File: config.mk
export PLATFORM = ihp-sg13g2
export DESIGN_NAME = thread_lsu
export DESIGN_NICKNAME = d
export VERILOG_FILES = /design/src/rtl/thread_lsu.sv
export SDC_FILE = /design/constraint.sdc
export NUM_CORES = 1
export LEC_CHECK = 0
export BUFFER_PORTS_ARGS = -buffer_cell sg13g2_buf_4
export CAP_MARGIN = 5
export CORE_UTILIZATION = 30
export CTS_BUF_LIST = sg13g2_buf_16
export DETAILED_ROUTE_END_ITERATION = 7
export PLACE_DENSITY = 0.57
export RECOVER_POWER = 50
export SLEW_MARGIN = 20
export SYNTH_ARGS = -nofsm -noshare
export SYNTH_HDL_FRONTEND = slang
export SYNTH_SLANG_ARGS = --single-unit
File: constraint.sdc
create_clock -name clk -period 1.07 [get_ports clk]
set_input_delay 0.107 -clock clk [delete_from_list [all_inputs] [get_ports clk]]
set_output_delay 0.107 -clock clk [all_outputs]
set_load 0.005 [all_outputs]
File: src/rtl/thread_lsu.sv
// thread_lsu: per-thread load/store unit.
// Turns a decoded LDR/STR into a valid/ready transaction toward the memory
// controller and reports progress to the core scheduler through lsu_state.
// Ports:
//   clk, reset (async, active low), enable (low freezes all state)
//   core_state                         - core FSM state (REQUEST/WAIT/UPDATE)
//   dec_mem_read_en / dec_mem_write_en - decoded LDR / STR
//   rs, rt                             - address / store data from register file
//   mem_read_*                         - read channel (valid/address out, ready/data in)
//   mem_write_*                        - write channel (valid/address/data out, ready in)
//   lsu_state                          - 00 IDLE, 01 REQUESTING, 10 WAITING, 11 DONE
//   lsu_out                            - last loaded value (MEMORY writeback source)
module thread_lsu #(
  parameter int addr_bits = 8,
  parameter int data_bits = 8
) (
  input  logic                 clk,
  input  logic                 reset,
  input  logic                 enable,
  input  logic [2:0]           core_state,
  input  logic                 dec_mem_read_en,
  input  logic                 dec_mem_write_en,
  input  logic [data_bits-1:0] rs,
  input  logic [data_bits-1:0] rt,
  output logic                 mem_read_valid,
  output logic [addr_bits-1:0] mem_read_address,
  input  logic                 mem_read_ready,
  input  logic [data_bits-1:0] mem_read_data,
  output logic                 mem_write_valid,
  output logic [addr_bits-1:0] mem_write_address,
  output logic [data_bits-1:0] mem_write_data,
  input  logic                 mem_write_ready,
  output logic [1:0]           lsu_state,
  output logic [data_bits-1:0] lsu_out
);

  localparam logic [2:0] CORE_REQUEST = 3'b011;
  localparam logic [2:0] CORE_UPDATE  = 3'b110;

  typedef enum logic [1:0] {
    IDLE       = 2'b00,
    REQUESTING = 2'b01,
    WAITING    = 2'b10,
    DONE       = 2'b11
  } lsu_state_e;

  lsu_state_e           state_q, state_d;
  logic                 is_read_q, is_read_d;
  logic                 rd_valid_q, rd_valid_d;
  logic [addr_bits-1:0] rd_addr_q, rd_addr_d;
  logic                 wr_valid_q, wr_valid_d;
  logic [addr_bits-1:0] wr_addr_q, wr_addr_d;
  logic [data_bits-1:0] wr_data_q, wr_data_d;
  logic [data_bits-1:0] out_q, out_d;
  logic [addr_bits-1:0] rs_addr;
  logic                 start;
  logic                 ready_in_use;

  // Address operand sized to the address bus (zero-extend when wider).
  generate
    if (addr_bits > data_bits) begin : g_zext
      assign rs_addr = {{(addr_bits-data_bits){1'b0}}, rs};
    end else begin : g_trunc
      assign rs_addr = rs[addr_bits-1:0];
    end
  endgenerate

  assign start        = (core_state == CORE_REQUEST) && (dec_mem_read_en || dec_mem_write_en);
  // Only the channel carrying the current transaction may complete it.
  assign ready_in_use = is_read_q ? mem_read_ready : mem_write_ready;

  // State register
  always_ff @(posedge clk or negedge reset) begin
    if (!reset)      state_q <= IDLE;
    else if (enable) state_q <= state_d;
  end

  // Next-state logic
  always_comb begin
    state_d = state_q;
    unique case (state_q)
      IDLE:       if (start) state_d = REQUESTING;
      REQUESTING: state_d = WAITING;
      WAITING:    if (ready_in_use) state_d = DONE;
      DONE:       if (core_state == CORE_UPDATE) state_d = IDLE;
      default:    state_d = IDLE;
    endcase
  end

  // Output logic: next values of the registered outputs
  always_comb begin
    is_read_d  = is_read_q;
    rd_valid_d = rd_valid_q;
    rd_addr_d  = rd_addr_q;
    wr_valid_d = wr_valid_q;
    wr_addr_d  = wr_addr_q;
    wr_data_d  = wr_data_q;
    out_d      = out_q;
    unique case (state_q)
      // Read wins when both enables are decoded.
      IDLE: if (start) is_read_d = dec_mem_read_en;
      // rs/rt were latched by the register file on the REQUEST edge.
      REQUESTING: begin
        if (is_read_q) begin
          rd_valid_d = 1'b1;
          rd_addr_d  = rs_addr;
        end else begin
          wr_valid_d = 1'b1;
          wr_addr_d  = rs_addr;
          wr_data_d  = rt;
        end
      end
      WAITING: begin
        if (is_read_q && mem_read_ready) begin
          out_d      = mem_read_data;
          rd_valid_d = 1'b0;
        end else if (!is_read_q && mem_write_ready) begin
          wr_valid_d = 1'b0;
        end
      end
      default: ;
    endcase
  end

  always_ff @(posedge clk or negedge reset) begin
    if (!reset) begin
      is_read_q  <= 1'b0;
      rd_valid_q <= 1'b0;
      rd_addr_q  <= '0;
      wr_valid_q <= 1'b0;
      wr_addr_q  <= '0;
      wr_data_q  <= '0;
      out_q      <= '0;
    end else if (enable) begin
      is_read_q  <= is_read_d;
      rd_valid_q <= rd_valid_d;
      rd_addr_q  <= rd_addr_d;
      wr_valid_q <= wr_valid_d;
      wr_addr_q  <= wr_addr_d;
      wr_data_q  <= wr_data_d;
      out_q      <= out_d;
    end
  end

  assign mem_read_valid    = rd_valid_q;
  assign mem_read_address  = rd_addr_q;
  assign mem_write_valid   = wr_valid_q;
  assign mem_write_address = wr_addr_q;
  assign mem_write_data    = wr_data_q;
  assign lsu_state         = state_q;
  assign lsu_out           = out_q;

endmodule
### Word level (Yosys, flattened, before mapping)

Index checks and enable logic that the tools add are counted.
Widths: inputs -> output; s select.

* output and inout bits: 36
* flip-flop bits (word level): 37
* word-level logic and storage cells: 48

* muxes and demuxes: 12
* reduce and logical (&&, ||, !) cells: 14
* bitwise logic cells: 1
* equal/unequal tests: 13

Operator list (count)
* $ne 2x2->1 const B: 8
* $reduce_and 3->1: 4
* $pmux 2 s4: 1
* $reduce_and 4->1: 2
* $mux 1: 6
* $mux 2: 3
* $reduce_and 5->1: 1
* $eq 2x2->1 const B: 2
* $pmux 1 s2: 2
* $eq 3x2->1 const B: 1
* $eq 3x3->1 const B: 1
* $logic_and 1x1->1: 3
* $eq 2x1->1 const B: 1
* $logic_not 2->1: 1
* $reduce_bool 2->1: 1
* $logic_not 1->1: 1
* $logic_or 1x1->1: 1
* $not 1->1: 1

### Depth between registers and ports, before layout

Gate-level depths: netlist of run 1.

* word-level depth: 5
* gate-level depth with buffers: 7

### Worst setup path before layout of run 1

No wires, ideal clock.

* kind: register to register
* start point: register state_q[1], in the netlist lsu_state[1]
* end point: register wr_addr_q[0], in the netlist mem_write_address[0]
* path buffers: 3
* stages on the path, launching flop included: 8
* setup time: 122 ps
* slack: 219 ps
* period minus slack after synthesis: 851 ps
* arrival time: 729 ps
* cells stage by stage: dfrbpq_1 buf_8 inv_4 nand2_2 nor2b_2 buf_8 buf_16 mux2_1

* word-level cells in the longest chain between the ends: 2

Ends and longest elaborated chain
* start: declaration: RTL line 47 `lsu_state_e state_q, state_d;`
* start signal: assignment: RTL line 75 `else if (enable) state_q <= state_d;`
* $eq 2x1->1: RTL line 99 `unique case (state_q)`
* $reduce_and 3->1 (no source line)
* end signal: assignment: RTL line 139 `wr_addr_q <= wr_addr_d;`
* end: declaration: RTL line 52 `logic [addr_bits-1:0] wr_addr_q, wr_addr_d;`

Every way passes these cells.
A chain may end at the register's enable or synchronous reset.

### Worst setup path in the final report of run 1

* start point: register state_q[0], in the netlist lsu_state[0]
* end point: register out_q[2], in the netlist lsu_out[2]

* word-level cells in the longest chain between the ends: 2

Ends and longest elaborated chain
* $eq 2x2->1: RTL line 99
* $reduce_and 3->1 (no source line)
* end signal: assignment: RTL line 141 `out_q <= out_d;`
* end: declaration: RTL line 54 `logic [data_bits-1:0] out_q, out_d;`

Every way passes these cells.

==> results of run 1 <==
layer usage:
| layer | global-route usage [%] | part of all wire (%) | routed length, um |
|---|---|---|---|
| Metal5 | 0 | 0 | 0 |
| Metal3 | 7.21 | 42 | 2410 |
| Metal4 | 0 | 0.69 | 40 |
| Metal2 | 12.7 | 58 | 3350 |
per-stage QoR:
| stage | instances | cell area [um2] | power (mW) | hold WS, ps |
|---|---|---|---|---|
| 2_1_floorplan | 106 | 2860 | 3.36 | 204 |
| 3_3_place_gp | 183 | 3850 | 4.23 | 303 |
| 3_5_place_dp | 183 | 3850 | 4.25 | 301 |
| 4_1_cts | 195 | 4270 | 5.95 | 133 |
| 5_1_grt | 195 | 4270 | 6.06 | 134 |
| 6_report | 195 | 4270 | 5.80 | 143 |
flip-flops by register name, summed over array words and instances, names as in the netlist:
register / flops
lsu_out: 8
mem_read_address: 8
mem_write_address: 8
mem_write_data: 8
lsu_state: 2
is_read_q: 1
mem_read_valid: 1
mem_write_valid: 1
Yosys cell counts (2+ instances only):
cell	count
dfrbpq_1	37
mux2_1	28
mux2_2	6
nor2_1	6
a21oi_1	5
nand2_1	4
buf_8	3
nor2b_2	3
a21o_1	2
nand3_1	2
layout make-up:
class	count	area [um2]	area share, %
sequential	37	1810	42.5
clock inverter	3	16.3	0.383
clock buffer	9	408	9.57
inverter	2	16.3	0.383
timing repair buffer	81	1100	25.7
multi-input combinational	63	914	21.4
cell families after synthesis:
group           share of synthesized area (%)
compound gates                           2.79
buf+inv                                  4.63
simple gates                             7.23
flops                                    63.4
mux                                      22.0
power breakdown:
part	switching, mW	total (mW)	internal, mW
clock network	0.450	1.68	1.23
logic	0.365	1.24	0.877
registers	0.203	2.88	2.68
total	1.02	5.80	4.78
worst min-delay path by stage:
stage	startpoint	to	slack, ps
4_1_cts	mem_read_data[3]	lsu_out[3]$_DFFE_PN0P_	130
2_1_floorplan	reset	is_read_q$_DFFE_PN0P_	200
6_report	mem_read_data[3]	lsu_out[3]$_DFFE_PN0P_	140
3_5_place_dp	mem_write_valid$_DFFE_PN0P_	mem_write_valid$_DFFE_PN0P_	300
3_3_place_gp	mem_write_valid$_DFFE_PN0P_	mem_write_valid$_DFFE_PN0P_	300
5_1_grt	mem_read_data[3]	lsu_out[3]$_DFFE_PN0P_	130
==> metrics, run 1 <==
FF-to-FF End lsu_out[2]$_DFFE_PN0P_; Worst Setup End Kind register; cts hold-fix bufs 0; global router's overall resource usage 4.81%; CP Launch Point lsu_state[0]$_DFFE_PN0P_; CP arrival 1000 ps; VDD IR-drop max 17.4 mV; vias in the first global route 1,196; Place WS 40.5 ps; max-fanout violation count 0; via/cell ratio 5.44; CP cell instances nor2b_2 -> and4_1 -> mux2_1; RePlAce Congestion 0.500; count of different cell masters after synthesis 20; Initial Utilization 31.2%; core area 9160 um2; post-CTS resize count 0; Tcrit/Tclk final 90.2%; Post-Syn Area 2860 um2; sum of negative setup slack 0 ps; Rel. slew slack 90.8%; Leak 345 nW; CP Depth 3; worst path bufs/invs 0; grt total ovfl 0; # H-tree levels 3; Worst-path clk slew 20 ps; maximum number of pins on one net before global-route repair 9; tap cells 0; worst path required time 1110 ps; final hold violations 0; dpl hpwl 4.85 mm; share of post-route cells with drive strength above 1 38.5%; RSZ-0062 raised after global routing no; I/O Pins 70; fmax 1040 MHz; fin util 46.6%; status finished, final reports clean; mean post-synth cell area 27.0 um2; die area 17,600 um2; Die Y 133 um; Synth top area share 63.4%; fillers 520; max-slew violations 0; Root Buffer buf_16; max incr delay on CP 330 ps; Chip Width 133 um; Vias 1,061; largest area contributor in the netlist dfrbpq_1; CP Launch Type register; Setup Skew 2.38 ps; Final Setup Violations 0; first-pass GRT wire length 8.93 mm; clock sink count 37; drt drc 0; Area Overhead vs Synth 49.2%; largest cells by area after synthesis dfrbpq_1 63%, mux2_1 18%, mux2_2 4.2%; CP Class reg -> reg; Iter 0 DRT Violations 52; Max clock buf depth 2; Ys Warns 1; Max FO, Critical Path 8; CP max stage cell and4_1; fin crit period 965 ps; per-cell routed wire length 29.7 um; Max Cap Violations 0; TritonCTS clock tree built; cell row count 25; antenna viol nets, final 0; Crit path max-delay family simple AND/OR/NAND/NOR gates; PwrDens 1360 nW/um2; Synth Register Bits 37; nets@finish 228; worst r2r src lsu_state[0]$_DFFE_PN0P_; WHS Path Cells 2; crit path to lsu_out[2]$_DFFE_PN0P_; Worst Reg-to-Reg Cells 3; Mapped Nets 140; worst-skew pair later-pin latency 160 ps; Worst Hold Class in -> reg; worst-margin pin slew 230 ps; initial antenna violation count 0; ANT cells 0; TritonCTS buffer count 9; number of port buffers 69; Initial DRT Pass Iterations 4; drt total wl 5.80 mm; register area share after synthesis 63.4%; most frequent cells in the layout 52 x buf_4, 37 x dfrbpq_1, 28 x mux2_1; most common cell after layout, fill and taps aside buf_4; Post-CTS Setup Inserts 0; final worst setup slack 105 ps; most common flop cell mapped by yosys dfrbpq_1; R2R Setup Slk 100 ps; Mapped Cells 106
No activity file was read; power rests on OpenSTA's default activity.
==> run 2: changes to the inputs <==
MAX_ROUTING_LAYER = Metal4   (was default)
==> metrics, run 2 (synthesis gave the netlist of run 1 again) <==
status finished, final reports clean (unchanged); most frequent cells in the layout 52 x buf_4, 37 x dfrbpq_1, 28 x mux2_1 (unchanged); first-pass GRT wire length 8.93 mm (unchanged); Worst-path clk slew 20 ps (about the same); Post-DP Area 3850 um2 (unchanged); worst-skew pair later-pin latency 160 ps (about the same); GRT Metal3 Usage 7.21% (unchanged); Max clock buf depth 2 (unchanged); maximum number of pins on one net before global-route repair 9 (unchanged); Crit path max-delay family simple AND/OR/NAND/NOR gates (unchanged); final worst setup slack 106 ps (was 105 ps); Tcrit/Tclk final 90.1% (was 90.2%); busiest grt layer Metal2 (unchanged); placed cells 183 (unchanged); drt drc 0 (unchanged); Area Overhead vs Synth 49.2% (unchanged); sum of negative setup slack 0 ps (unchanged); initial antenna violation count 0 (unchanged); CP max stage cell and4_1 (unchanged); per-cell routed wire length 29.9 um (was 29.7 um); cts hold-fix bufs 0 (unchanged); Final Setup Violations 0 (unchanged); R2R Setup Slk 110 ps (was 100 ps); TritonCTS clock tree built (unchanged); VDD IR-drop max 13.4 mV (was 17.4 mV); TritonCTS buffer count 9 (unchanged); max-fanout violation count 0 (unchanged); RSZ-0062 raised after global routing no (unchanged); worst path required time 1110 ps (about the same); Worst Hold Class in -> reg (unchanged); most common cell after layout, fill and taps aside buf_4 (unchanged); PwrDens 1360 nW/um2 (about the same); RePlAce Congestion 0.625 (was 0.500); drt total wl 5.82 mm (was 5.80 mm); clock sink count 37 (unchanged); fin crit period 964 ps (was 965 ps); Die Y 133 um (unchanged); min-delay src mem_read_data[3] (unchanged); CP cell instances nor2b_2 -> and4_1 -> mux2_1 (unchanged); worst r2r src lsu_state[0]$_DFFE_PN0P_ (unchanged); CP Launch Type register (unchanged); Initial DRT Pass Iterations 4 (unchanged); Worst Reg-to-Reg Cells 3 (unchanged); core area 9160 um2 (unchanged); WHS Endpoint lsu_out[3]$_DFFE_PN0P_ (unchanged); Iter 0 DRT Violations 48 (was 52); worst-margin pin slew 230 ps (about the same); Rel. slew slack 90.8% (about the same); vias in the first global route 1,199 (was 1,196); antenna viol nets, final 0 (unchanged); Max Cap Violations 0 (unchanged); GR Util Metal2 12.7% (unchanged); Root Buffer buf_16 (unchanged); nets@finish 228 (unchanged); Worst Setup End Kind register (unchanged); Setup Skew 3.51 ps (was 2.38 ps); multi-input logic area 914 um2 (unchanged); FF-to-FF End lsu_out[2]$_DFFE_PN0P_ (unchanged); Max FO, Critical Path 8 (unchanged); via/cell ratio 5.42 (was 5.44); number of port buffers 69 (unchanged); Leak 345 nW (about the same); die area 17,600 um2 (unchanged); Initial Utilization 31.2% (unchanged); Tot Pwr 5.81 mW (was 5.80 mW); worst path bufs/invs 0 (unchanged); GR Layer Usage Metal4 0% (unchanged); fin cells 195 (unchanged); final hold violations 0 (unchanged); share of post-route cells with drive strength above 1 38.5% (unchanged); max-slew violations 0 (unchanged); FF+latch area 1810 um2 (unchanged); cell row count 25 (unchanged); fmax 1040 MHz (about the same); WHS Path Cells 2 (unchanged); max incr delay on CP 330 ps (about the same); post-CTS resize count 0 (unchanged); fin util 46.6% (unchanged); grt total ovfl 0 (unchanged); CP arrival 1000 ps (about the same); CP Class reg -> reg (unchanged); ANT cells 0 (unchanged); final non-filler cell area 4270 um2 (unchanged); # H-tree levels 3 (unchanged); Place WS 40.5 ps (unchanged); Vias 1,057 (was 1,061); fillers 520 (unchanged); global router's overall resource usage 6.69% (was 4.81%); Chip Width 133 um (unchanged); dpl hpwl 4.85 mm (unchanged); Post-CTS Setup Inserts 0 (unchanged); tap cells 0 (unchanged); I/O Pins 70 (unchanged); Min Hold Slack 142 ps (was 143 ps)
-- run 2: cell type report --
class / count / area share [%]
clock buffers: 9 / 9.57
clock inverters: 3 / 0.383
inverters: 2 / 0.383
multi-input cells: 63 / 21.4
flip-flops and latches: 37 / 42.5
repair buffers: 81 / 25.7
-- run 2: report_power, final --
| group | switching (mW) | internal, mW |
|---|---|---|
| combinational | 0.365 | 0.877 |
| clock | 0.452 | 1.23 |
| sequential | 0.204 | 2.68 |
-- run 2: metal layers --
metal,up-vias,wire [um],share of wire (%)
Metal3,4,2440,42
Metal1,584,-,-
Metal4,0,35,0.60
Metal5,-,0,0
Metal2,469,3350,58
-- run 2: worst register-to-register path, delay by kind of cell, from the launching register on --
family	cells	stage delay (ps)
AND/OR/NAND/NOR	2	410
flip-flops	1	220
multiplexers	1	210
-- run 2: worst max path at each step --
stage,startpoint,endpoint,cells after the start
floorplan,lsu_state[1]$_DFFE_PN0P_,mem_write_address[0]$_DFFE_PN0P_,7
global placement,enable,mem_write_data[0]$_DFFE_PN0P_,5
detailed placement,enable,mem_write_data[5]$_DFFE_PN0P_,5
CTS,lsu_state[1]$_DFFE_PN0P_,mem_write_data[5]$_DFFE_PN0P_,5
global route,is_read_q$_DFFE_PN0P_,mem_write_data[3]$_DFFE_PN0P_,4
finish,lsu_state[0]$_DFFE_PN0P_,lsu_out[2]$_DFFE_PN0P_,3
==> run 3: changes to the inputs <==
CORE_UTILIZATION = 45   (was 30)
PLACE_DENSITY = 0.79   (was 0.57)
==> metrics, run 3 (synthesis gave the netlist of run 1 again) <==
status finished, final reports clean (unchanged); max-fanout violation count 0 (unchanged); fmax 1070 MHz (was 1040 MHz); Seq pwr share 49.7% (about the same); Int Pwr 4.77 mW (was 4.78 mW); FF-to-FF End mem_read_address[4]$_DFFE_PN0P_ (was lsu_out[2]$_DFFE_PN0P_); CP Launch Type register (unchanged); via/cell ratio 5.54 (was 5.42); global router's overall resource usage 8.63% (was 6.69%); RePlAce Congestion 0.669 (was 0.625); worst-margin pin slew 242 ps (was 230 ps); most common cell after layout, fill and taps aside buf_4 (unchanged); share of post-route cells with drive strength above 1 36.8% (was 38.5%); ANT cells 0 (unchanged); TritonCTS clock tree built (unchanged); VDD IR-drop max 12.2 mV (was 13.4 mV); multi-input logic area 914 um2 (unchanged); Metal2 Wirelength 3.57 mm (was 3.35 mm); grt total ovfl 0 (unchanged); Vias 1,070 (was 1,057); number of port buffers 69 (unchanged); Final Setup Violations 0 (unchanged); FF+latch area 1810 um2 (unchanged); RSZ-0062 raised after global routing no (unchanged); Rel. slew slack 90.4% (was 90.8%); vias in the first global route 1,148 (was 1,199); antenna viol nets, final 0 (unchanged); max-slew violations 0 (unchanged); Max Cap Violations 0 (unchanged); Post-CTS Setup Inserts 0 (unchanged); WHS Path Cells 2 (unchanged); worst r2r src is_read_q$_DFFE_PN0P_ (was lsu_state[0]$_DFFE_PN0P_); Tcrit/Tclk final 87.6% (was 90.1%); TritonCTS buffer count 9 (unchanged); I/O Pins 70 (unchanged); worst path required time 1110 ps (about the same); Worst Reg-to-Reg Cells 3 (unchanged); final worst setup slack 132 ps (was 106 ps); drt drc 0 (unchanged); PwrDens 1370 nW/um2 (was 1360 nW/um2); Chip Width 115 um (was 133 um); Area Overhead vs Synth 48.3% (was 49.2%); post-CTS resize count 0 (unchanged); WHS Endpoint lsu_out[0]$_DFFE_PN0P_ (was lsu_out[3]$_DFFE_PN0P_); Setup Skew 2.35 ps (was 3.51 ps); nets@finish 226 (was 228); combinational fraction of design power 21.4% (about the same); R2R Setup Slk 130 ps (was 110 ps); CP Class reg -> reg (unchanged); Initial DRT Pass Iterations 4 (unchanged); wire length on Metal4 58 um (was 35 um); sum of negative setup slack 0 ps (unchanged); Worst Hold Class in -> reg (unchanged); Die Y 115 um (was 133 um); final hold violations 0 (unchanged); Root Buffer buf_16 (unchanged); Iter 0 DRT Violations 52 (was 48); per-cell routed wire length 29.8 um (was 29.9 um); Leak 149 nW (was 345 nW); clock sink count 37 (unchanged); min-delay src mem_read_data[0] (was mem_read_data[3]); tap cells 0 (unchanged); most frequent cells in the layout 46 x buf_4, 37 x dfrbpq_1, 28 x mux2_1 (was 52 x buf_4, 37 x dfrbpq_1, 28 x mux2_1); Place WS 106 ps (was 40.5 ps); cell row count 20 (was 25); dpl hpwl 4.71 mm (was 4.85 mm); Initial Utilization 47.8% (was 31.2%); Max clock buf depth 2 (unchanged); P_sw 1.02 mW (about the same); clock network power share 28.9% (about the same); worst-skew pair later-pin latency 160 ps (about the same); Sw Share 17.7% (was 17.6%); first-pass GRT wire length 8.41 mm (was 8.93 mm); # H-tree levels 3 (unchanged); Min Hold Slack 143 ps (was 142 ps); Max FO, Critical Path 8 (unchanged); initial antenna violation count 0 (unchanged); cts hold-fix bufs 0 (unchanged); die area 13,200 um2 (was 17,600 um2); Metal3 wire length 2.12 mm (was 2.44 mm); maximum number of pins on one net before global-route repair 9 (unchanged); fillers 259 (was 520); core area 5990 um2 (was 9160 um2); Worst-path clk slew 20 ps (about the same); Worst Setup End Kind register (unchanged); fin crit period 938 ps (was 964 ps); CP arrival 970 ps (was 1000 ps); drt total wl 5.75 mm (was 5.82 mm)
[run 3: power by group through the flow]
stage / Combinational [mW] / Sequential [mW] / Clock [mW]
finish: 1.24 / 2.88 / 1.68
floorplan: 0.481 / 2.88 / 0
global placement: 1.29 / 2.91 / 0
CTS: 1.33 / 2.92 / 1.70
detailed placement: 1.32 / 2.93 / 0
global route: 1.33 / 2.93 / 1.74
[run 3: cell type report]
type | count | share of cell area (%)
clock inverters | 3 | 0.385
flip-flops and latches | 37 | 42.7
multi-input cells | 63 | 21.6
clock buffers | 9 | 9.63
inverters | 2 | 0.385
repair buffers | 79 | 25.3
[run 3: worst max-delay path, cell delays in order, from the launching register on]
cell and delay (ps):
dfrbpq_1 250, nand2_1 120, nor2_2 230, mux2_1 220
[run 3: layer usage]
layer / GRT usage [%] / part of all wire [%] / up-vias
Metal5: - / 0 / -
Metal4: 0.184 / 1.0 / 0
Metal3: 8.27 / 37 / 6
Metal2: 17.5 / 62 / 485
Metal1: - / - / 579
[run 3: how the worst max path moves through the flow]
stage,start,end,depth (start not counted)
6_report,is_read_q$_DFFE_PN0P_,mem_read_address[4]$_DFFE_PN0P_,3
5_1_grt,is_read_q$_DFFE_PN0P_,mem_read_address[4]$_DFFE_PN0P_,3
4_1_cts,is_read_q$_DFFE_PN0P_,mem_read_address[4]$_DFFE_PN0P_,3
3_5_place_dp,enable,lsu_out[5]$_DFFE_PN0P_,4
3_3_place_gp,enable,lsu_out[6]$_DFFE_PN0P_,4
2_1_floorplan,lsu_state[1]$_DFFE_PN0P_,mem_write_address[0]$_DFFE_PN0P_,7
[run 3: per-stage QoR]
| step | instance area [um2] | cells | power, mW | utilization [%] |
|---|---|---|---|---|
| finish | 4240 | 193 | 5.79 | 70.8 |
| global route | 4240 | 193 | 6.00 | 70.8 |
| CTS | 4250 | 193 | 5.95 | 70.9 |
| detailed placement | 3820 | 181 | 4.25 | 63.8 |
| global placement | 3820 | 181 | 4.21 | 63.8 |
| floorplan | 2860 | 106 | 3.36 | - |
